This design was run with a modified .lib file in place of the original IHP SG13G2 PDK's. Gate delays, capacitances and power were changed (see the excerpt below), so these are not the results of the original IHP SG13G2. The PDK's .lef, .gds and wire RC files are unchanged.

$ cat config.mk
export PLATFORM = ihp-sg13g2
export DESIGN_NAME = ex_stage_flat
export DESIGN_NICKNAME = d
export VERILOG_FILES = /design/src/rtl/ex_stage.sv /design/src/rtl/ex_stage_if.sv /design/src/flat_wrapper.sv
export SDC_FILE = /design/constraint.sdc
export NUM_CORES = 1
export LEC_CHECK = 0
export ABC_AREA = 1
export BUFFER_PORTS_ARGS = -buffer_cell sg13g2_buf_2
export CAP_MARGIN = 20
export CELL_PAD_IN_SITES_DETAIL_PLACEMENT = 1
export CELL_PAD_IN_SITES_GLOBAL_PLACEMENT = 2
export CORE_MARGIN = 20
export CORE_UTILIZATION = 23
export CTS_CLUSTER_DIAMETER = 40
export DETAILED_ROUTE_END_ITERATION = 16
export HOLD_SLACK_MARGIN = 0.05
export LIB_FILES = /design/modified/sg13g2_stdcell_typ_1p20V_25C.lib
export MAX_ROUTING_LAYER = Metal4
export PLACE_DENSITY_LB_ADDON = 0.1
export SYNTH_ARGS = -nofsm -noshare
export SYNTH_HDL_FRONTEND = slang
export SYNTH_SLANG_ARGS = --single-unit
$ cat constraint.sdc
create_clock -name CLK -period 11.2 [get_ports CLK]
set_clock_uncertainty 0.15 [all_clocks]
set_input_delay 1.12 -clock CLK [delete_from_list [all_inputs] [get_ports CLK]]
set_output_delay 1.12 -clock CLK [all_outputs]
set_load 0.01 [all_outputs]
$ cat src/rtl/ex_stage.sv
// ex_stage: execute stage of the five-stage pipeline.
// Computes the ALU result, resolves BEQ/BNE/JR and owns the EX/MEM latch.
// Build option: define EX_FAST_SHIFT_EN to replace the iterative
// one-bit-per-cycle shifter (which stalls the front end via busy) with a
// single-cycle barrel shifter.
package cpu_types_pkg;
  typedef logic [31:0] word_t;

  typedef enum logic [3:0] {
    ALU_SLL  = 4'd0,
    ALU_SRL  = 4'd1,
    ALU_ADD  = 4'd2,
    ALU_SUB  = 4'd3,
    ALU_AND  = 4'd4,
    ALU_OR   = 4'd5,
    ALU_XOR  = 4'd6,
    ALU_NOR  = 4'd7,
    ALU_SLT  = 4'd8,
    ALU_SLTU = 4'd9
  } aluop_t;

  // I-type opcodes whose immediate is not sign-extended
  localparam logic [5:0] OP_ANDI = 6'h0C;
  localparam logic [5:0] OP_ORI  = 6'h0D;
  localparam logic [5:0] OP_XORI = 6'h0E;
  localparam logic [5:0] OP_LUI  = 6'h0F;
endpackage

module ex_stage
  import cpu_types_pkg::*;
#(
  parameter int WORD_W = 32
) (
  input  logic      CLK,
  input  logic      nRST,
  ex_stage_if.slave exif
);

  typedef struct packed {
    logic [WORD_W-1:0] result;
    logic [WORD_W-1:0] wdat;
    logic [WORD_W-1:0] npc;
    logic [WORD_W-1:0] instr;
    logic              regWr;
    logic              dWEN;
    logic              dREN;
    logic              halt;
    logic [2:0]        rdSel;
  } exMem_t;

  // instruction fields
  logic [5:0]        opcode;
  logic [15:0]       imm16;
  logic [4:0]        shamt;
  aluop_t            aluOp;
  logic              shiftLeft;

  logic [WORD_W-1:0] immSext;
  logic [WORD_W-1:0] immExt;
  logic [WORD_W-1:0] opA;
  logic [WORD_W-1:0] opB;
  logic [WORD_W-1:0] aluOut;
  logic [WORD_W-1:0] shiftOut;
  logic [WORD_W-1:0] resultS;
  logic [WORD_W-1:0] branchTgt;
  logic [WORD_W-1:0] brTargetS;
  logic              isZero;
  logic              takenRaw;
  logic              stallEx;
  logic              busyS;

  exMem_t            exMemN;
  exMem_t            exMemR;

  assign opcode    = exif.instr_i[31:26];
  assign imm16     = exif.instr_i[15:0];
  assign shamt     = exif.instr_i[10:6];
  assign aluOp     = aluop_t'(exif.aluOp_i);
  assign shiftLeft = (aluOp == ALU_SLL);

  assign immSext   = {{(WORD_W-16){imm16[15]}}, imm16};

  // Immediate extension depends on the opcode: logicals zero-extend, LUI shifts up
  always_comb begin
    immExt = immSext;
    case (opcode)
      OP_ANDI, OP_ORI, OP_XORI: immExt = {{(WORD_W-16){1'b0}}, imm16};
      OP_LUI:                   immExt = {imm16, {(WORD_W-16){1'b0}}};
      default:                  immExt = immSext;
    endcase
  end

  assign opA = exif.rdat1_i;
  assign opB = exif.aluSrc_i ? immExt : exif.rdat2_i;

  // ALU: arithmetic wraps, compares yield 0/1; shift codes go through the shifter path
  always_comb begin
    aluOut = {WORD_W{1'b0}};
    case (aluOp)
      ALU_ADD:  aluOut = opA + opB;
      ALU_SUB:  aluOut = opA - opB;
      ALU_AND:  aluOut = opA & opB;
      ALU_OR:   aluOut = opA | opB;
      ALU_XOR:  aluOut = opA ^ opB;
      ALU_NOR:  aluOut = ~(opA | opB);
      ALU_SLT:  aluOut = {{(WORD_W-1){1'b0}}, ($signed(opA) < $signed(opB))};
      ALU_SLTU: aluOut = {{(WORD_W-1){1'b0}}, (opA < opB)};
      default:  aluOut = {WORD_W{1'b0}};
    endcase
  end

  // ------------------------------------------------------------------
  // Shifter
  // ------------------------------------------------------------------
`ifdef EX_FAST_SHIFT_EN
  assign shiftOut = shiftLeft ? (exif.rdat2_i << shamt) : (exif.rdat2_i >> shamt);
  assign stallEx  = 1'b0;
  assign busyS    = 1'b0;
`else
  typedef enum logic [0:0] {
    S_IDLE  = 1'b0,
    S_SHIFT = 1'b1
  } shState_t;

  shState_t          stateR;
  shState_t          stateN;
  logic [4:0]        cntR;
  logic [4:0]        cntN;
  logic [WORD_W-1:0] shRegR;
  logic [WORD_W-1:0] shRegN;
  logic              dirLeftR;
  logic              dirLeftN;
  logic              busyR;
  logic              shiftReq;
  logic [WORD_W-1:0] stepVal;

  assign shiftReq = exif.shift_i && (shamt != 5'd0);
  // one-bit step of the working value in the latched direction
  assign stepVal  = dirLeftR ? {shRegR[WORD_W-2:0], 1'b0} : {1'b0, shRegR[WORD_W-1:1]};

  // Shifter state register; busy is registered from the next state
  always_ff @(posedge CLK) begin
    if (!nRST) begin
      stateR   <= S_IDLE;
      cntR     <= 5'd0;
      shRegR   <= {WORD_W{1'b0}};
      dirLeftR <= 1'b0;
      busyR    <= 1'b0;
    end else begin
      stateR   <= stateN;
      cntR     <= cntN;
      shRegR   <= shRegN;
      dirLeftR <= dirLeftN;
      busyR    <= (stateN == S_SHIFT);
    end
  end

  // Shifter next state: load on entry, step while enabled, abort on flush
  always_comb begin
    stateN   = stateR;
    cntN     = cntR;
    shRegN   = shRegR;
    dirLeftN = dirLeftR;
    case (stateR)
      S_IDLE: begin
        if (shiftReq && exif.en && !exif.flush) begin
          stateN   = S_SHIFT;
          cntN     = shamt;
          shRegN   = exif.rdat2_i;
          dirLeftN = shiftLeft;
        end else begin
          stateN   = S_IDLE;
        end
      end
      S_SHIFT: begin
        if (exif.flush) begin
          stateN = S_IDLE;
          cntN   = 5'd0;
        end else if (exif.en) begin
          shRegN = stepVal;
          cntN   = cntR - 5'd1;
          if (cntR == 5'd1) begin
            stateN = S_IDLE;
          end else begin
            stateN = S_SHIFT;
          end
        end else begin
          stateN = S_SHIFT;
        end
      end
      default: begin
        stateN = S_IDLE;
        cntN   = 5'd0;
      end
    endcase
  end

  // Shifter outputs: the final step is presented combinationally so EX/MEM
  // captures it on the same edge the FSM returns to IDLE
  always_comb begin
    shiftOut = exif.rdat2_i;
    stallEx  = 1'b0;
    case (stateR)
      S_IDLE: begin
        shiftOut = exif.rdat2_i;
        stallEx  = shiftReq;
      end
      S_SHIFT: begin
        shiftOut = stepVal;
        stallEx  = (cntR != 5'd1);
      end
      default: begin
        shiftOut = exif.rdat2_i;
        stallEx  = 1'b0;
      end
    endcase
  end

  assign busyS = busyR;
`endif

  // Result priority: link address, then shifter, then ALU
  always_comb begin
    if (exif.jpSel_i) begin
      resultS = exif.npc_i;
    end else if (exif.shift_i) begin
      resultS = shiftOut;
    end else begin
      resultS = aluOut;
    end
  end

  // ------------------------------------------------------------------
  // Branch resolution
  // ------------------------------------------------------------------
  assign isZero    = (exif.rdat1_i == exif.rdat2_i);
  assign branchTgt = exif.npc_i + {immSext[WORD_W-3:0], 2'b00};

  // Decide taken/target from pcSrc: BEQ, BNE, JR
  always_comb begin
    takenRaw  = 1'b0;
    brTargetS = branchTgt;
    case (exif.pcSrc_i)
      2'b01:   takenRaw = isZero;
      2'b10:   takenRaw = !isZero;
      2'b11: begin
        takenRaw  = 1'b1;
        brTargetS = exif.rdat1_i;
      end
      default: takenRaw = 1'b0;
    endcase
  end

  assign exif.br_taken  = takenRaw & ~busyS & ~exif.flush;
  assign exif.br_target = brTargetS;
  assign exif.busy      = busyS;

  // ------------------------------------------------------------------
  // EX/MEM latch
  // ------------------------------------------------------------------
  always_comb begin
    exMemN.result = resultS;
    exMemN.wdat   = exif.rdat2_i;
    exMemN.npc    = exif.npc_i;
    exMemN.instr  = exif.instr_i;
    exMemN.regWr  = exif.regWr_i;
    exMemN.dWEN   = exif.dWEN_i;
    exMemN.dREN   = exif.dREN_i;
    exMemN.halt   = exif.halt_i;
    exMemN.rdSel  = exif.rdSel_i;
  end

  // EX/MEM update: reset, flush and shifter stall load bubbles; en low holds
  always_ff @(posedge CLK) begin
    if (!nRST) begin
      exMemR <= '0;
    end else if (exif.flush) begin
      exMemR <= '0;
    end else if (exif.en && stallEx) begin
      exMemR <= '0;
    end else if (exif.en) begin
      exMemR <= exMemN;
    end else begin
      exMemR <= exMemR;
    end
  end

  assign exif.result_o = exMemR.result;
  assign exif.wdat_o   = exMemR.wdat;
  assign exif.npc_o    = exMemR.npc;
  assign exif.instr_o  = exMemR.instr;
  assign exif.regWr_o  = exMemR.regWr;
  assign exif.dWEN_o   = exMemR.dWEN;
  assign exif.dREN_o   = exMemR.dREN;
  assign exif.halt_o   = exMemR.halt;
  assign exif.rdSel_o  = exMemR.rdSel;

endmodule

$ cat src/rtl/ex_stage_if.sv
// ex_stage_if: bundles the ID/EX operand/control inputs, the stall/flush
// controls and the EX/MEM outputs of the execute stage.
// slave  = the execute stage itself, master = whoever drives ID/EX.
interface ex_stage_if #(
  parameter int WORD_W = 32
);
  // ID/EX side
  logic [WORD_W-1:0] instr_i;
  logic [WORD_W-1:0] npc_i;
  logic [WORD_W-1:0] rdat1_i;
  logic [WORD_W-1:0] rdat2_i;
  logic [3:0]        aluOp_i;
  logic              aluSrc_i;
  logic              shift_i;
  logic              jpSel_i;
  logic [1:0]        pcSrc_i;
  logic              regWr_i;
  logic              dWEN_i;
  logic              dREN_i;
  logic              halt_i;
  logic [2:0]        rdSel_i;
  // pipeline control
  logic              en;
  logic              flush;
  // hazard / redirect
  logic              busy;
  logic              br_taken;
  logic [WORD_W-1:0] br_target;
  // EX/MEM side
  logic [WORD_W-1:0] result_o;
  logic [WORD_W-1:0] wdat_o;
  logic [WORD_W-1:0] npc_o;
  logic [WORD_W-1:0] instr_o;
  logic              regWr_o;
  logic              dWEN_o;
  logic              dREN_o;
  logic              halt_o;
  logic [2:0]        rdSel_o;

  modport master (
    output instr_i, npc_i, rdat1_i, rdat2_i, aluOp_i, aluSrc_i, shift_i,
           jpSel_i, pcSrc_i, regWr_i, dWEN_i, dREN_i, halt_i, rdSel_i,
           en, flush,
    input  busy, br_taken, br_target, result_o, wdat_o, npc_o, instr_o,
           regWr_o, dWEN_o, dREN_o, halt_o, rdSel_o
  );

  modport slave (
    input  instr_i, npc_i, rdat1_i, rdat2_i, aluOp_i, aluSrc_i, shift_i,
           jpSel_i, pcSrc_i, regWr_i, dWEN_i, dREN_i, halt_i, rdSel_i,
           en, flush,
    output busy, br_taken, br_target, result_o, wdat_o, npc_o, instr_o,
           regWr_o, dWEN_o, dREN_o, halt_o, rdSel_o
  );
endinterface

$ cat src/flat_wrapper.sv
// flat-port wrapper written by rule: the top's interface ports become plain ports
module ex_stage_flat import cpu_types_pkg::*;
#(
  parameter int WORD_W = 32
)
  (CLK, nRST, exif_instr_i, exif_npc_i, exif_rdat1_i, exif_rdat2_i, exif_aluOp_i, exif_aluSrc_i, exif_shift_i, exif_jpSel_i, exif_pcSrc_i, exif_regWr_i, exif_dWEN_i, exif_dREN_i, exif_halt_i, exif_rdSel_i, exif_en, exif_flush, exif_busy, exif_br_taken, exif_br_target, exif_result_o, exif_wdat_o, exif_npc_o, exif_instr_o, exif_regWr_o, exif_dWEN_o, exif_dREN_o, exif_halt_o, exif_rdSel_o);
  ex_stage_if #(.WORD_W(WORD_W)) exif_i ();
  input  logic CLK;
  input  logic nRST;
  input wire logic [$bits(exif_i.instr_i)-1:0] exif_instr_i;
  input wire logic [$bits(exif_i.npc_i)-1:0] exif_npc_i;
  input wire logic [$bits(exif_i.rdat1_i)-1:0] exif_rdat1_i;
  input wire logic [$bits(exif_i.rdat2_i)-1:0] exif_rdat2_i;
  input wire logic [$bits(exif_i.aluOp_i)-1:0] exif_aluOp_i;
  input wire logic [$bits(exif_i.aluSrc_i)-1:0] exif_aluSrc_i;
  input wire logic [$bits(exif_i.shift_i)-1:0] exif_shift_i;
  input wire logic [$bits(exif_i.jpSel_i)-1:0] exif_jpSel_i;
  input wire logic [$bits(exif_i.pcSrc_i)-1:0] exif_pcSrc_i;
  input wire logic [$bits(exif_i.regWr_i)-1:0] exif_regWr_i;
  input wire logic [$bits(exif_i.dWEN_i)-1:0] exif_dWEN_i;
  input wire logic [$bits(exif_i.dREN_i)-1:0] exif_dREN_i;
  input wire logic [$bits(exif_i.halt_i)-1:0] exif_halt_i;
  input wire logic [$bits(exif_i.rdSel_i)-1:0] exif_rdSel_i;
  input wire logic [$bits(exif_i.en)-1:0] exif_en;
  input wire logic [$bits(exif_i.flush)-1:0] exif_flush;
  output wire logic [$bits(exif_i.busy)-1:0] exif_busy;
  output wire logic [$bits(exif_i.br_taken)-1:0] exif_br_taken;
  output wire logic [$bits(exif_i.br_target)-1:0] exif_br_target;
  output wire logic [$bits(exif_i.result_o)-1:0] exif_result_o;
  output wire logic [$bits(exif_i.wdat_o)-1:0] exif_wdat_o;
  output wire logic [$bits(exif_i.npc_o)-1:0] exif_npc_o;
  output wire logic [$bits(exif_i.instr_o)-1:0] exif_instr_o;
  output wire logic [$bits(exif_i.regWr_o)-1:0] exif_regWr_o;
  output wire logic [$bits(exif_i.dWEN_o)-1:0] exif_dWEN_o;
  output wire logic [$bits(exif_i.dREN_o)-1:0] exif_dREN_o;
  output wire logic [$bits(exif_i.halt_o)-1:0] exif_halt_o;
  output wire logic [$bits(exif_i.rdSel_o)-1:0] exif_rdSel_o;
  assign exif_i.instr_i = exif_instr_i;
  assign exif_i.npc_i = exif_npc_i;
  assign exif_i.rdat1_i = exif_rdat1_i;
  assign exif_i.rdat2_i = exif_rdat2_i;
  assign exif_i.aluOp_i = exif_aluOp_i;
  assign exif_i.aluSrc_i = exif_aluSrc_i;
  assign exif_i.shift_i = exif_shift_i;
  assign exif_i.jpSel_i = exif_jpSel_i;
  assign exif_i.pcSrc_i = exif_pcSrc_i;
  assign exif_i.regWr_i = exif_regWr_i;
  assign exif_i.dWEN_i = exif_dWEN_i;
  assign exif_i.dREN_i = exif_dREN_i;
  assign exif_i.halt_i = exif_halt_i;
  assign exif_i.rdSel_i = exif_rdSel_i;
  assign exif_i.en = exif_en;
  assign exif_i.flush = exif_flush;
  assign exif_busy = exif_i.busy;
  assign exif_br_taken = exif_i.br_taken;
  assign exif_br_target = exif_i.br_target;
  assign exif_result_o = exif_i.result_o;
  assign exif_wdat_o = exif_i.wdat_o;
  assign exif_npc_o = exif_i.npc_o;
  assign exif_instr_o = exif_i.instr_o;
  assign exif_regWr_o = exif_i.regWr_o;
  assign exif_dWEN_o = exif_i.dWEN_o;
  assign exif_dREN_o = exif_i.dREN_o;
  assign exif_halt_o = exif_i.halt_o;
  assign exif_rdSel_o = exif_i.rdSel_o;
  ex_stage #(.WORD_W(WORD_W)) u_core (.CLK(CLK), .nRST(nRST), .exif(exif_i));
endmodule
$ cat ihp-sg13g2_excerpts/config.mk
# Excerpt of ihp-sg13g2/config.mk
# A value set with ?= is a default, which the design's own settings replace.
export DONT_USE_CELLS += \
sg13g2_lgcp_1 \
sg13g2_sighold \
sg13g2_slgcp_1 \
sg13g2_dfrbp_2
export IO_PLACER_V ?= Metal2
export IO_PLACER_H ?= Metal3
export MIN_ROUTING_LAYER    ?= Metal2
export MAX_ROUTING_LAYER    ?= Metal5
$ cat ihp-sg13g2_excerpts/tech.lef
# Excerpt of ihp-sg13g2/lef/sg13g2_tech.lef
LAYER Metal1
  TYPE ROUTING ;
  DIRECTION HORIZONTAL ;
  PITCH 0.42 ;
  WIDTH 0.16 ;
END Metal1
LAYER Metal2
  TYPE ROUTING ;
  DIRECTION VERTICAL ;
  PITCH 0.48 ;
  WIDTH 0.20 ;
END Metal2
LAYER Metal3
  TYPE ROUTING ;
  DIRECTION HORIZONTAL ;
  PITCH 0.42 ;
  WIDTH 0.20 ;
END Metal3
LAYER Metal4
  TYPE ROUTING ;
  DIRECTION VERTICAL ;
  PITCH 0.48 ;
  WIDTH 0.20 ;
END Metal4
LAYER Metal5
  TYPE ROUTING ;
  DIRECTION HORIZONTAL ;
  PITCH 0.42 ;
  WIDTH 0.20 ;
END Metal5
# Excerpt of ihp-sg13g2/lef/sg13g2_stdcell.lef
SITE CoreSite
  CLASS CORE ;
  SIZE 0.48 BY 3.78 ;
END CoreSite
$ cat ihp-sg13g2_excerpts/setRC.tcl
# Excerpt of ihp-sg13g2/setRC.tcl
# Resistance in kohm and capacitance in pF, per um of wire. Final timing uses extracted values instead.
set_layer_rc -layer Metal2 -resistance 2.53519E-03 -capacitance 1.69121E-04
set_layer_rc -layer Metal3 -resistance 1.54329E-03 -capacitance 1.82832E-04
set_layer_rc -layer Metal4 -resistance 6.31424E-04 -capacitance 1.66454E-04
set_layer_rc -layer Metal5 -resistance 6.84051E-04 -capacitance 8.57431E-05
set_wire_rc -signal -resistance 2.07259E-03 -capacitance 1.73072E-04
set_wire_rc -clock -resistance 2.48603E-03 -capacitance 1.44812E-04
$ cat ihp-sg13g2_excerpts/modified/cells.lib
/* Modified .lib (not the original IHP SG13G2 values) */
/* An excerpt, not the whole library; the values are the modified ones that the flow read. It holds,
   for a selection of cell families, the type with the most instances after synthesis (run 1). Some
   cells of the worst setup path after synthesis (run 1) are included. Some of that path's arcs have
   their delay table, with only the index points near the path's slews and loads. Of an arc's
   conditions, only those that set its delay on the path are kept. Further tables are examples, with
   their first few index points only. Other cells, attributes and tables are omitted. */
/* /design/modified/sg13g2_stdcell_typ_1p20V_25C.lib (modified) */
library (sg13g2_stdcell_typ_1p20V_25C) {
  delay_model : table_lookup;
  capacitive_load_unit (1,pf);
  leakage_power_unit : "1pW";
  time_unit : "1ns";
  voltage_unit : "1V";
  nom_voltage : 1.2;
  power_lut_template (POWER_7x7ds1) {
    variable_1 : input_transition_time;
    variable_2 : total_output_net_capacitance;
  }
  lu_table_template (TIMING_DELAY_7x7ds1) {
    variable_1 : input_net_transition;
    variable_2 : total_output_net_capacitance;
  }
  power_lut_template (passive_POWER_7x1ds1) {
    variable_1 : input_transition_time;
  }
  cell (sg13g2_a21oi_1) {
    area : 9.072;
    cell_leakage_power : 89.2921;
    pin (Y) {
      direction : "output";
      function : "!((A1*A2)+B1)";
      timing () {
        related_pin : "A1";
        timing_sense : negative_unate;
        timing_type : combinational;
        cell_fall (TIMING_DELAY_7x7ds1) {
          index_1 ("0.0186, 0.0966, 0.174");
          index_2 ("0.001, 0.0234, 0.039");
          values ( \
            "0.0390923, 0.132934, 0.19632", \
            "0.0679463, 0.174524, 0.238482", \
            "0.0859976, 0.211104, 0.27862" \
          );
        }
      }
    }
    pin (A1) {
      direction : "input";
      capacitance : 0.00367698;
    }
    pin (A2) {
      direction : "input";
      capacitance : 0.00372038;
    }
    pin (B1) {
      direction : "input";
      capacitance : 0.00351151;
    }
  }
  cell (sg13g2_and2_1) {
    area : 9.072;
    cell_leakage_power : 134.858;
    pin (X) {
      direction : "output";
      function : "(A*B)";
      timing () {
        related_pin : "A";
        timing_sense : positive_unate;
        timing_type : combinational;
        cell_rise (TIMING_DELAY_7x7ds1) {
          index_1 ("0.0186, 0.0966, 0.174");
          index_2 ("0.001, 0.0234, 0.039");
          values ( \
            "0.0503861, 0.102662, 0.135877", \
            "0.0748503, 0.127866, 0.161023", \
            "0.0909044, 0.144548, 0.177876" \
          );
        }
      }
    }
    pin (A) {
      direction : "input";
      capacitance : 0.00312735;
    }
    pin (B) {
      direction : "input";
      capacitance : 0.00311943;
    }
  }
  cell (sg13g2_buf_1) {
    area : 7.2576;
    cell_leakage_power : 108.111;
    pin (X) {
      direction : "output";
      function : "A";
    }
    pin (A) {
      direction : "input";
      capacitance : 0.00215022;
    }
  }
  cell (sg13g2_buf_4) {
    area : 14.5152;
    pin (X) {
      direction : "output";
      function : "A";
      timing () {
        related_pin : "A";
        timing_sense : positive_unate;
        timing_type : combinational;
        cell_rise (TIMING_DELAY_7x7ds1) {
          index_1 ("0.0186, 0.0966");
          index_2 ("0.001, 0.0936");
          values ( \
            "0.0807835, 0.166978", \
            "0.128321, 0.215864" \
          );
        }
      }
    }
    pin (A) {
      direction : "input";
      capacitance : 0.00351704;
    }
  }
  cell (sg13g2_dfrbpq_1) {
    area : 48.9888;
    cell_leakage_power : 398.202;
    pin (Q) {
      direction : "output";
      function : "IQ";
      timing () {
        related_pin : "CLK";
        timing_sense : non_unate;
        timing_type : rising_edge;
        cell_rise (TIMING_DELAY_7x7ds1) {
          index_1 ("0.0186, 0.0966, 0.174");
          index_2 ("0.001, 0.0234");
          values ( \
            "0.15006, 0.212694", \
            "0.186128, 0.249314", \
            "0.21077, 0.27384" \
          );
        }
      }
    }
    pin (CLK) {
      direction : "input";
      capacitance : 0.00315744;
      internal_power () {
        rise_power (passive_POWER_7x1ds1) {
          index_1 ("0.0186, 0.0966, 0.174");
          values ( \
            "0.0106049, 0.0102341, 0.0102594" \
          );
        }
      }
    }
    pin (D) {
      direction : "input";
      capacitance : 0.00161837;
    }
    pin (RESET_B) {
      direction : "input";
      capacitance : 0.00579879;
    }
    ff (IQ,IQN) {
      clear : "RESET_B'";
      clocked_on : "CLK";
      next_state : "D";
    }
  }
  cell (sg13g2_inv_1) {
    area : 5.4432;
    cell_leakage_power : 44.1022;
    pin (Y) {
      direction : "output";
      function : "!(A)";
      timing () {
        related_pin : "A";
        timing_sense : negative_unate;
        timing_type : combinational;
        cell_rise (TIMING_DELAY_7x7ds1) {
          index_1 ("0.0186, 0.0966");
          index_2 ("0.001, 0.0234");
          values ( \
            "0.0143953, 0.0594278", \
            "0.0278834, 0.0891653" \
          );
        }
      }
    }
    pin (A) {
      direction : "input";
      capacitance : 0.00266673;
    }
  }
  cell (sg13g2_nand2_1) {
    area : 7.2576;
    cell_leakage_power : 70.6837;
    pin (Y) {
      direction : "output";
      function : "!(A*B)";
      timing () {
        related_pin : "A";
        timing_sense : negative_unate;
        timing_type : combinational;
        cell_fall (TIMING_DELAY_7x7ds1) {
          index_1 ("0.0186, 0.0966, 0.174");
          index_2 ("0.001, 0.0234");
          values ( \
            "0.0361792, 0.14897", \
            "0.0635174, 0.198719", \
            "0.0789272, 0.241438" \
          );
        }
      }
      internal_power () {
        related_pin : "B";
        rise_power (POWER_7x7ds1) {
          index_1 ("0.0186, 0.0966, 0.174");
          index_2 ("0.001, 0.0234, 0.039");
          values ( \
            "0.00130434, 0.001403, 0.00138649", \
            "0.00120234, 0.00131197, 0.00131545", \
            "0.00128013, 0.00127074, 0.00129555" \
          );
        }
      }
    }
    pin (A) {
      direction : "input";
      capacitance : 0.00285707;
    }
    pin (B) {
      direction : "input";
      capacitance : 0.00294834;
    }
  }
  cell (sg13g2_nor2_1) {
    area : 7.2576;
    cell_leakage_power : 61.3634;
    pin (Y) {
      direction : "output";
      function : "!(A+B)";
      timing () {
        related_pin : "B";
        timing_sense : negative_unate;
        timing_type : combinational;
        cell_fall (TIMING_DELAY_7x7ds1) {
          index_1 ("0.0186, 0.0966");
          index_2 ("0.001, 0.0234");
          values ( \
            "0.0223775, 0.0752154", \
            "0.0440604, 0.122177" \
          );
        }
      }
      internal_power () {
        related_pin : "B";
        rise_power (POWER_7x7ds1) {
          index_1 ("0.0186, 0.0966, 0.174");
          index_2 ("0.001, 0.0234, 0.039");
          values ( \
            "0.00229732, 0.00272701, 0.00272959", \
            "0.00221153, 0.00246651, 0.00250304", \
            "0.00237001, 0.00244376, 0.00246334" \
          );
        }
      }
    }
    pin (A) {
      direction : "input";
      capacitance : 0.00307109;
    }
    pin (B) {
      direction : "input";
      capacitance : 0.00294825;
    }
  }
  cell (sg13g2_o21ai_1) {
    area : 9.072;
    cell_leakage_power : 132.972;
    pin (Y) {
      direction : "output";
      function : "!((A1+A2)*B1)";
      timing () {
        related_pin : "A2";
        timing_sense : negative_unate;
        timing_type : combinational;
        cell_rise (TIMING_DELAY_7x7ds1) {
          index_1 ("0.0186, 0.0966");
          index_2 ("0.001, 0.0234, 0.039");
          values ( \
            "0.0637473, 0.235837, 0.352872", \
            "0.0958082, 0.274671, 0.39209" \
          );
        }
      }
    }
    pin (A1) {
      direction : "input";
      capacitance : 0.00269724;
    }
    pin (A2) {
      direction : "input";
      capacitance : 0.00267248;
    }
    pin (B1) {
      direction : "input";
      capacitance : 0.0025677;
    }
  }
  cell (sg13g2_or2_1) {
    area : 9.072;
    cell_leakage_power : 119.491;
    pin (X) {
      direction : "output";
      function : "(A+B)";
      timing () {
        related_pin : "A";
        timing_sense : positive_unate;
        timing_type : combinational;
        cell_rise (TIMING_DELAY_7x7ds1) {
          index_1 ("0.0186, 0.0966, 0.174");
          index_2 ("0.001, 0.0234");
          values ( \
            "0.0603124, 0.130905", \
            "0.100078, 0.17123", \
            "0.125722, 0.197804" \
          );
        }
      }
    }
    pin (A) {
      direction : "input";
      capacitance : 0.0021725;
    }
    pin (B) {
      direction : "input";
      capacitance : 0.00202147;
    }
  }
  cell (sg13g2_tiehi) {
    area : 7.2576;
    cell_leakage_power : 44.7109;
    pin (L_HI) {
      direction : "output";
      function : "1";
    }
  }
  cell (sg13g2_xnor2_1) {
    area : 14.5152;
    cell_leakage_power : 128.546;
    pin (Y) {
      direction : "output";
      function : "!(A^B)";
      timing () {
        related_pin : "B";
        timing_sense : positive_unate;
        timing_type : combinational;
        when : "A";
        cell_fall (TIMING_DELAY_7x7ds1) {
          index_1 ("0.0186, 0.0966");
          index_2 ("0.001, 0.0234");
          values ( \
            "0.0762563, 0.172981", \
            "0.110195, 0.209478" \
          );
        }
      }
    }
    pin (A) {
      direction : "input";
      capacitance : 0.00545314;
    }
    pin (B) {
      direction : "input";
      capacitance : 0.00493566;
    }
  }
}
The following results are with the modified .lib, not the original.
# Use of the excerpt's cells after synthesis (run 1)
synth_cell_usage:
  columns: ["cell", "n", "area_um2"]
  rows:
  - ["nor2_1", 495, 3592.5]
  - ["nand2_1", 286, 2075.7]
  - ["inv_1", 209, 1137.6]
  - ["a21oi_1", 191, 1732.8]
  - ["dfrbpq_1", 174, 8524.1]
  - ["buf_1", 152, 1103.2]
  - ["o21ai_1", 115, 1043.3]
  - ["xnor2_1", 49, 711.2]
  - ["buf_4", 14, 203.2]
  - ["and2_1", 14, 127.0]
  - ["or2_1", 4, 36.3]
  - ["tiehi", 1, 7.3]
  - ["other types (28)", 527, 6186.1]
  - ["total", 2231, 26480.2]

# Slew, load and delay along the worst setup path after synthesis (run 1)
# OpenSTA, ideal clock, no wires.
synth_path_start:
  kind: "input -> output"
  input_arrival_ns: 1.1200
synth_path_arcs:
  columns: ["cell", "pins", "edge_in_out", "in_slew_ns", "load_cap_pF", "arc_delay_ns", "t_out_ns"]
  rows:
  - ["buf_4", "A -> X", "rise -> rise", 0.0000, 0.0148, 0.0822, 1.2022]
  - ["xor2_1", "B -> X", "rise -> rise", 0.0359, 0.0050, 0.1109, 1.3132]
  - ["nand2_1", "A -> Y", "rise -> fall", 0.0732, 0.0063, 0.0856, 1.3988]
  - ["inv_1", "A -> Y", "fall -> rise", 0.0682, 0.0036, 0.0294, 1.4282]
  - ["a21oi_1", "B1 -> Y", "rise -> fall", 0.0231, 0.0086, 0.0413, 1.4695]
  - ["a21oi_1", "A1 -> Y", "fall -> rise", 0.0698, 0.0077, 0.1033, 1.5728]
  - ["inv_1", "A -> Y", "rise -> fall", 0.0902, 0.0037, 0.0331, 1.6058]
  - ["a21oi_1", "A1 -> Y", "fall -> rise", 0.0221, 0.0080, 0.0883, 1.6942]
  - ["nor2_1", "B -> Y", "rise -> fall", 0.0926, 0.0029, 0.0494, 1.7436]
  - ["nor2_1", "B -> Y", "fall -> rise", 0.0317, 0.0080, 0.0828, 1.8264]
  - ["nor2_1", "B -> Y", "rise -> fall", 0.0871, 0.0029, 0.0477, 1.8741]
  - ["nor2_1", "B -> Y", "fall -> rise", 0.0309, 0.0080, 0.0825, 1.9566]
  - ["(+18 left out)", null, null, null, null, null, null]
  - ["nor3_1", "C -> Y", "fall -> rise", 0.0141, 0.0030, 0.0724, 3.4342]
  - ["nor4_1", "D -> Y", "rise -> fall", 0.0831, 0.0078, 0.0688, 3.5030]
  - ["nor3_1", "C -> Y", "fall -> rise", 0.0576, 0.0058, 0.1132, 3.6162]
  - ["nor3_2", "C -> Y", "rise -> fall", 0.1185, 0.0078, 0.0602, 3.6764]
  - ["nor2_1", "B -> Y", "fall -> rise", 0.0447, 0.0058, 0.0739, 3.7503]
  - ["nor2_2", "B -> Y", "rise -> fall", 0.0726, 0.0104, 0.0515, 3.8018]
  - ["inv_1", "A -> Y", "fall -> rise", 0.0388, 0.0036, 0.0237, 3.8255]
  - ["a21oi_1", "A1 -> Y", "rise -> fall", 0.0190, 0.0114, 0.0828, 3.9083]
  - ["nor4_1", "D -> Y", "fall -> rise", 0.0841, 0.0036, 0.1256, 4.0340]
  - ["a21oi_1", "B1 -> Y", "rise -> fall", 0.1315, 0.0049, 0.0638, 4.0978]
  - ["xnor2_1", "B -> Y", "fall -> fall", 0.0655, 0.0025, 0.1034, 4.2011]
  - ["o21ai_1", "A2 -> Y", "fall -> rise", 0.0400, 0.0100, 0.1424, 4.3435]
synth_path_end:
  arrival_ns: 4.3435
  required_time_ns: 9.9300
  setup_slack_ns: 5.5865

The following results are with the modified .lib, not the original.
==> run metrics, run 1 <==
Max Freq ~160 MHz; Worst EP required a little under 10 ns; Primary FF master, synth dfrbpq_1; Largest delay share family, worst path simple AND/OR/NAND/NOR gates; ant diodes 0; HP Start u_core.exif.regWr_o; PortBufs ~320; Fin. Hold Viols 0; number of synthesis warnings 1; max-fanout violation count 1; Area growth, synth to finish 22.0%; number of global-route vias before repair around 18000; # clock sinks between 150 and 200; Metal4 routed WL 2670 um; Final Wtd Congestion 0.748; final worst slack 4.83 ns; Setup CP Type primary input to primary output; Pre-antenna DRT Iters 4; Mapped Area about 0.026 mm^2; share of the synthesized area in the top cell type 0.322; Reg clk slew, reported paths around 0.03 ns; Compound-Gate Fraction of Synth Area 0.158; # hold bufs at CTS 0; CTS root buffer buf_16; fin crit period about 6.4 ns; largest family of logic cells by synthesized area simple AND/OR/NAND/NOR gates; final worst path period share 0.569; Logic pwr share 0.176; LEAKAGE slightly below 4000 nW; Crit Path Max Fanout 4; Vias/cell around 5.9; core area ~0.11 mm^2; P per Cell Area about 62 mW/mm^2; type of element capturing the critical path primary output; drt total wl between 100000 and 150000 um; failing checks fanout limit; net switching power 0.520 mW; Worst Setup SP exif_instr_i[1]; Iteration-0 DRC Markers roughly 700; Top Metal Used Metal4; status complete, but fails checks; reg-to-reg slack, setup about 8 ns; most used cell, CP nor2_1; fraction of layout cells with a size suffix above 1 0.194; largest net degree at the start of global routing 17; startpoint types primary input; # DRC 0; Die Span X between 300 and 400 um; post-route cell area around 0.032 mm^2; multi-input logic area about 0.015 mm^2; row cnt 89; TritonCTS clock tree done; xor and xnor fraction of the mapped netlist area 0.0449; grt ovf 0; Top Ports roughly 320; worst-skew pair later-pin latency between 0.3 and 0.4 ns; die area approximately 0.14 mm^2; Slew Limit Fails 0; initial antenna violation count 0; HP Class flop to flop; Nets about 2900; Die Y 379 um; Slew headroom 0.539; simple-gate portion of the synthesized area 0.359; DP Wirelength just under 100000 um; #FFs+latches synth approximately 170; cells after synthesis between 2000 and 2500; post-synth top area cell dfrbpq_1; mux cell area share after synthesis 0; number of distinct library cells after synthesis 40; Critical path buffers and inverters 6; via count approximately 16000; IR drop worst, VDD between 1000 and 1500 uV; RR Startpoint u_core.cntR[0]; ranking of synthesized cells by area dfrbpq_1, nor2_1, nand2_1, a21oi_1, inv_1; Resized cells post-CTS 0; slew of the pin with the lowest slew margin between 1 and 1.5 ns; drt wl/cell 41.4 um; Final ANT Viol Nets 0; Initial Util 0.232; switching share of power 0.261; CP max stage delay roughly 0.21 ns; Post-CTS Setup Bufs 0; first-pass GRT wire length about 160000 um; setup_tns 0 ns; power share of the clock group 0.401; Max-Cap Viols 0; synthesized area per cell 11.9 um^2; placed instance area 0.0299 mm^2; Metal3 wire length ~56000 um; H-tree Lvls 5; register area ~0.0085 mm^2; Fillers 8819; RSZ-0062 raised after global routing false; Critical Path AT 5.10 ns; cts bufs inserted 49; Seq pwr share 0.423; pre-CTS setup slack 4.82 ns; Metal2 WL approximately 54000 um; # setup viols final 0; CP max-delay cell o21ai_1; Tapcells 0; Pint roughly 1.5 mW; sequential area share after synthesis 0.322; GR Util All Layers 0.141; Clock Path Buffers 3
-- kinds of logic (layout without fill, tap and decap cells) --
kind of cell,Yosys count,after routing
simple gates,1145,1145
xor+xnor,82,82
buf+inv,419,755
other cells,1,174
compound gates,410,410
flops,174,174
-- metrics by stage --
step	util	total power [mW]	cells	hold WS (ns)
4_1_cts	0.283	2.01	2740	0.159
2_1_floorplan	-	1.06	2404	0.119
5_1_grt	0.283	2.08	2740	0.171
3_5_place_dp	0.262	1.20	2677	0.150
6_report	0.283	1.99	2740	0.155
3_3_place_gp	0.262	1.20	2677	0.142
-- cell type report --
type,count,share of cell area
Multi-Input combinational cell,1637,0.460
Sequential cell,174,0.264
Timing Repair Buffer,468,0.123
Clock buffer,63,0.0751
Tie cell,174,0.0391
Inverter,224,0.0387
-- worst paths after layout --
path | endpoint | depth (start not counted)
setup reg to reg | u_core.exif.npc_o[9] | 16
hold / removal | u_core.exif.regWr_o | 2
hold reg to reg | u_core.exif.regWr_o | 2
setup / recovery | exif_br_target[31] | 41
-- metal layers --
metal	global-route usage	vias up
Metal1	-	8145
Metal2	0.223	7675
Metal3	0.184	242
Metal4	0.00366	0
Metal5	-	-
-- state kept, by name, indices dropped and copies added (netlist names) --
name	flops
u_core.cntR	5
u_core.exif.regWr_o	1
u_core.exif.busy	1
u_core.exif.result_o	32
u_core.exif.rdSel_o	3
u_core.shRegR	32
u_core.exif.npc_o	32
u_core.dirLeftR	1
u_core.exif.halt_o	1
u_core.exif.instr_o	32
u_core.exif.dWEN_o	1
u_core.exif.dREN_o	1
u_core.exif.wdat_o	32
-- cells in the final DEF, fill, tap and decap left out, drive strengths merged, types with 9 or more instances in the layout --
| cell type | instances |
|---|---|
| a221oi | 65 |
| xnor2 | 49 |
| nor4 | 15 |
| nand2 | 291 |
| nor2 | 532 |
| nand3 | 45 |
| inv | 224 |
| tiehi | 174 |
| o21ai | 115 |
| a21o | 9 |
| and2 | 14 |
| a22oi | 26 |
| a21oi | 195 |
| buf | 531 |
| nor2b | 85 |
| nor3 | 134 |
| xor2 | 33 |
| dfrbpq | 174 |
-- cell usage after synthesis (5+ instances only) --
cell	instances
nor2_1	495
nand2_1	286
inv_1	209
a21oi_1	191
dfrbpq_1	174
buf_1	152
nor3_1	117
o21ai_1	115
nor2b_2	68
a221oi_1	65
xnor2_1	49
nand3_1	45
nor2_2	37
xor2_1	33
a22oi_1	26
nor2b_1	17
nor3_2	17
nor4_1	15
and2_1	14
buf_2	14
buf_4	14
inv_2	14
buf_8	13
a21o_1	7
nand2b_1	6
nand4_1	6
nand2_2	5
-- worst reg2reg max path, stage by stage, from the launching register on --
cell and delay, ns:
dfrbpq_1 0.18, inv_1 0.04, nor2_1 0.09, nand4_1 0.18, o21ai_1 0.16, nor2_1 0.06
nor2_1 0.14, inv_1 0.05, buf_1 0.18, buf_1 0.23, buf_1 0.24, buf_1 0.24
buf_1 0.23, buf_1 0.23, buf_1 0.21, buf_1 0.20, nor2_1 0.08
-- power by group through the flow --
stage	clock network, mW	logic, mW	registers (mW)
global placement	0	0.352	0.849
finish	0.799	0.351	0.843
floorplan	0	0.214	0.849
CTS	0.811	0.354	0.843
detailed placement	0	0.353	0.850
global route	0.842	0.394	0.844
No activity file was read; power rests on OpenSTA's default activity.
==> run 2: changes to the inputs <==
==> constraint.sdc (replaced) <==
create_clock -name CLK -period 6.1 [get_ports CLK]
set_clock_uncertainty 0.15 [all_clocks]
set_input_delay 0.61 -clock CLK [delete_from_list [all_inputs] [get_ports CLK]]
set_output_delay 0.61 -clock CLK [all_outputs]
set_load 0.01 [all_outputs]
The following results are with the modified .lib, not the original.
==> run metrics, run 2 (synthesized netlist as in run 1, its figures left out) <==
failing checks fanout limit (unchanged); ant diodes 0 (unchanged); cts bufs inserted 49 (unchanged); Pre-antenna DRT Iters 6 (was 4); type of element capturing the critical path primary output (unchanged); Seq pwr share 0.421 (was 0.423); fin crit period approximately 5.4 ns; CTS root buffer buf_16 (unchanged); die area 0.144 mm^2 (unchanged); GR Util All Layers 0.141 (about the same); net switching power 0.974 mW (was 0.520 mW); Slew headroom 0.723 (was 0.539); DP Wirelength 99400 um (was 98700 um); startpoint types primary input (unchanged); Pint 2.70 mW (was 1.47 mW); Max-Cap Viols 0 (unchanged); setup_tns 0 ns (unchanged); # DRC 0 (unchanged); Resized cells post-CTS 0 (unchanged); initial antenna violation count 0 (unchanged); Vias/cell 5.87 (was 5.86); CP max-delay cell o21ai_1 (unchanged); Critical Path AT 4.64 ns (was 5.10 ns); Tapcells 0 (unchanged); drt total wl 114000 um (was 113000 um); Initial Util 0.232 (unchanged); Logic pwr share 0.176 (about the same); switching share of power 0.265 (was 0.261); HP Class flop to flop (unchanged); Top Ports 317 (unchanged); # setup viols final 0 (unchanged); commonest non-fill, non-tap cell in the layout nor2_1 (unchanged); most frequent cells in the layout nor2_1, buf_2, nand2_1 (unchanged); status complete, but fails checks (unchanged); Nets 2880 (was 2876); slew of the pin with the lowest slew margin 0.695 ns (was 1.16 ns); Die Span X 379 um (unchanged); first-pass GRT wire length 156000 um (was 155000 um); post-layout instance count excluding filler cells 2744 (was 2740); Clock Path Buffers 3 (unchanged); Fin. Hold Viols 0 (unchanged); row cnt 89 (unchanged); Slew Limit Fails 0 (unchanged); Iteration-0 DRC Markers 787 (was 702); largest net degree at the start of global routing 17 (unchanged); final worst path period share 0.885; placed insts 2681 (was 2677); # hold bufs at CTS 0 (unchanged); most used cell, CP nor2_1 (unchanged); RSZ-0062 raised after global routing false (unchanged); IR drop worst, VDD 2990 uV (was 1080 uV); H-tree Lvls 5 (unchanged); Post-CTS Setup Bufs 0 (unchanged); PortBufs 316 (unchanged); Die Y 379 um (unchanged); Reg clk slew, reported paths 0.03 ns (about the same); Max Freq about 190 MHz; TritonCTS clock tree done (unchanged); P per Cell Area 114 mW/mm^2 (was 61.7 mW/mm^2); # clock sinks 174 (unchanged); Area growth, synth to finish 22.1% (was 22.0%); number of global-route vias before repair 17700 (was 17600); via count 16100 (about the same); Worst EP required 5.34 ns (was 9.93 ns); max-fanout violation count 1 (unchanged); Setup CP Type primary input to primary output (unchanged); Final Wtd Congestion 0.742 (was 0.748); Crit Path Max Fanout 4 (unchanged); CP max stage delay 0.21 ns (about the same); LEAKAGE 3870 nW (was 3880 nW); Final ANT Viol Nets 0 (unchanged); power share of the clock group 0.403 (was 0.401); grt ovf 0 (unchanged); fraction of layout cells with a size suffix above 1 0.194 (about the same); drt wl/cell 41.7 um (was 41.4 um); worst-skew pair later-pin latency 0.37 ns (about the same); core area 0.114 mm^2 (unchanged)
run 2: power by group through the flow:
stage                     Sequential (mW)  Clock [mW]  Combinational [mW]
after floorplan                      1.56           0               0.392
after CTS                            1.55        1.50               0.654
after global routing                 1.55        1.55               0.725
after detailed placement             1.56           0               0.651
final                                1.55        1.48               0.648
after global placement               1.56           0               0.651
run 2: worst paths after layout:
| path | start | end | slack, ns | cells past startpoint |
|---|---|---|---|---|
| hold reg to reg | u_core.exif.wdat_o[3] | u_core.exif.wdat_o[3] | 0.15 | 2 |
| setup reg to reg | u_core.exif.busy | u_core.exif.result_o[14] | 3.74 | 11 |
| setup / recovery | exif_instr_i[1] | exif_br_target[31] | 0.70 | 41 |
| hold / removal | u_core.exif.wdat_o[3] | u_core.exif.wdat_o[3] | 0.15 | 2 |
run 2: stage by stage:
stage | util | instance area, um^2 | power, mW | hold slack [ns] | setup WS [ns]
2_1_floorplan | - | 27700 | 1.95 | 0.119 | 1.51
4_1_cts | 0.284 | 32300 | 3.70 | 0.155 | 0.732
6_report | 0.284 | 32300 | 3.67 | 0.153 | 0.699
3_5_place_dp | 0.262 | 29900 | 2.21 | 0.146 | 0.760
3_3_place_gp | 0.262 | 29900 | 2.21 | 0.140 | 0.754
5_1_grt | 0.284 | 32300 | 3.83 | 0.165 | 0.232
run 2: worst max-delay path: cells and delay by family:
family / cells / cell delay (ns)
compound gates: 12 / 1.49
simple gates: 21 / 1.90
buf+inv: 6 / 0.38
xor+xnor: 2 / 0.27
run 2: layout make-up:
cell class / instances / area, um^2
Clock buffer: 63 / 2430
Multi-Input combinational cell: 1637 / 14900
Sequential cell: 174 / 8520
Timing Repair Buffer: 472 / 4000
Inverter: 224 / 1250
Tie cell: 174 / 1260
Fill cell: 8828 / 81700
run 2: layer usage:
layer / up-vias / GRT usage / wire length [um]
Metal1: 8148 / - / -
Metal2: 7721 / 0.219 / 53500
Metal3: 249 / 0.188 / 57800
Metal4: 0 / 0.00577 / 3070
Metal5: - / - / 0
==> run 3: changes to the inputs <==
--- a/config.mk
+++ b/config.mk
@@ -7,8 +7,8 @@
 export LEC_CHECK = 0
 export ABC_AREA = 1
 export BUFFER_PORTS_ARGS = -buffer_cell sg13g2_buf_2
-export CAP_MARGIN = 20
-export CELL_PAD_IN_SITES_DETAIL_PLACEMENT = 1
+export CAP_MARGIN = 30
+export CELL_PAD_IN_SITES_DETAIL_PLACEMENT = 0
 export CELL_PAD_IN_SITES_GLOBAL_PLACEMENT = 2
 export CORE_MARGIN = 20
 export CORE_UTILIZATION = 23
The following results are with the modified .lib, not the original.
==> run metrics, run 3 (synthesized netlist as in run 1, its figures left out) <==
first-pass GRT wire length 152000 um (was 156000 um); # DRC 0 (unchanged); Metal2 WL 52200 um (was 53500 um); commonest non-fill, non-tap cell in the layout nor2_1 (unchanged); number of global-route vias before repair 16900 (was 17700); Clock Path Buffers 3 (unchanged); Critical path buffers and inverters 6 (unchanged); type of element capturing the critical path primary output (unchanged); max-fanout violation count 1 (unchanged); Max-Cap Viols 0 (unchanged); Metal4 routed WL 3160 um (was 3070 um); P per Cell Area 113 mW/mm^2 (was 114 mW/mm^2); H-tree Lvls 5 (unchanged); most frequent cells in the layout nor2_1, buf_2, nand2_1 (unchanged); # hold bufs at CTS 0 (unchanged); via count 16100 (about the same); worst-skew pair later-pin latency 0.36 ns (was 0.37 ns); slew of the pin with the lowest slew margin 0.721 ns (was 0.695 ns); Setup CP Type primary input to primary output (unchanged); Largest delay share family, worst path simple AND/OR/NAND/NOR gates (unchanged); failing checks fanout limit (unchanged); Final Wtd Congestion 0.742 (unchanged); Max Freq 187 MHz (was 185 MHz); Fin. Hold Viols 0 (unchanged); core area 0.114 mm^2 (unchanged); reg2reg path depth 11 (unchanged); Critical Path AT 4.59 ns (was 4.64 ns); Initial Util 0.232 (unchanged); Vias/cell 5.85 (was 5.87); Worst EP required 5.34 ns (about the same); Nets 2880 (unchanged); GR Util All Layers 0.138 (was 0.141); TritonCTS clock tree done (unchanged); post-layout instance count excluding filler cells 2744 (unchanged); placed insts 2681 (unchanged); LEAKAGE 4030 nW (was 3870 nW); multi-input logic area 0.0149 mm^2 (unchanged); ant diodes 0 (unchanged); fin crit period 5.35 ns (was 5.40 ns); fraction of layout cells with a size suffix above 1 0.194 (unchanged); Iteration-0 DRC Markers 890 (was 787); CP max stage delay 0.20 ns (was 0.21 ns); die area 0.144 mm^2 (unchanged); Pre-antenna DRT Iters 5 (was 6); hold depth 2 (unchanged); CTS root buffer buf_16 (unchanged); most used cell, CP nor2_1 (unchanged); IR drop worst, VDD 1840 uV (was 2990 uV); startpoint types primary input (unchanged); Metal3 wire length 56900 um (was 57800 um); Tapcells 0 (unchanged); Post-CTS Setup Bufs 0 (unchanged); HP Start u_core.cntR[3] (was u_core.exif.wdat_o[3]); Resized cells post-CTS 0 (unchanged); grt ovf 0 (unchanged); row cnt 89 (unchanged); Slew Limit Fails 0 (unchanged); Fillers 8142 (was 8828); Slew headroom 0.713 (was 0.723); drt wl/cell 40.9 um (was 41.7 um); Die Y 379 um (unchanged); DP Wirelength 97400 um (was 99400 um); register area 0.00852 mm^2 (unchanged); setup_tns 0 ns (unchanged); largest net degree at the start of global routing 17 (unchanged); Top Ports 317 (unchanged); Final ANT Viol Nets 0 (unchanged); # setup viols final 0 (unchanged); post-layout util 0.284 (unchanged); RR Endpoint u_core.exif.result_o[14] (unchanged); Hold Path End u_core.cntR[3] (was u_core.exif.wdat_o[3]); Reg clk slew, reported paths 0.03 ns (about the same); # clock sinks 174 (unchanged); final worst path period share 0.877 (was 0.885); CP max-delay cell o21ai_1 (unchanged); reg-to-reg slack, setup 3.76 ns (was 3.74 ns); initial antenna violation count 0 (unchanged); status complete, but fails checks (unchanged); Crit Path Max Fanout 4 (unchanged); Die Span X 379 um (unchanged); HP Class flop to flop (unchanged); RR Startpoint u_core.exif.busy (unchanged); RSZ-0062 raised after global routing false (unchanged); drt total wl 112000 um (was 114000 um); cts bufs inserted 49 (unchanged); PortBufs 316 (unchanged); Area growth, synth to finish 22.1% (unchanged); worst hold slack 0.149 ns (was 0.153 ns)
run 3: metal layers:
metal,share of wire,GRT usage,vias to the layer above
Metal1,-,-,8141
Metal2,0.46,0.215,7585
Metal3,0.51,0.185,337
Metal4,0.028,0.00378,0
Metal5,0,-,-
run 3: layout make-up:
type	instances	area share
clock buffers	63	0.0750
inverters	224	0.0387
multi-input cells	1637	0.460
flip-flops and latches	174	0.264
tie cells	174	0.0391
repair buffers	472	0.124
run 3: metrics by stage:
stage               instance area [um^2]  setup WS [ns]  total power, mW
floorplan                          27700           1.51             1.95
global placement                   29900          0.754             2.21
detailed placement                 29900          0.798             2.21
CTS                                32300          0.782             3.69
global route                       32300          0.293             3.82
finish                             32300          0.749             3.67
run 3: worst max-delay path by stage:
| stage | depth (start not counted) | endpoint | start |
|---|---|---|---|
| 2_1_floorplan | 42 | exif_br_target[31] | exif_instr_i[1] |
| 3_3_place_gp | 41 | exif_br_target[31] | exif_instr_i[1] |
| 3_5_place_dp | 41 | exif_br_target[31] | exif_instr_i[1] |
| 4_1_cts | 41 | exif_br_target[31] | exif_instr_i[1] |
| 5_1_grt | 41 | exif_br_target[31] | exif_instr_i[1] |
| 6_report | 41 | exif_br_target[31] | exif_instr_i[1] |
run 3: report_power, final:
part / switching, mW / internal [mW] / total, mW
combinational: 0.449 / 0.194 / 0.643
clock: 0.499 / 0.972 / 1.48
sequential: 0.0173 / 1.53 / 1.55
total: 0.965 / 2.70 / 3.67
run 3: worst min-delay path, cell delays in order (launching register included):
cell,delay [ns]
dfrbpq_1,0.16
inv_1,0.05
a21oi_1,0.06
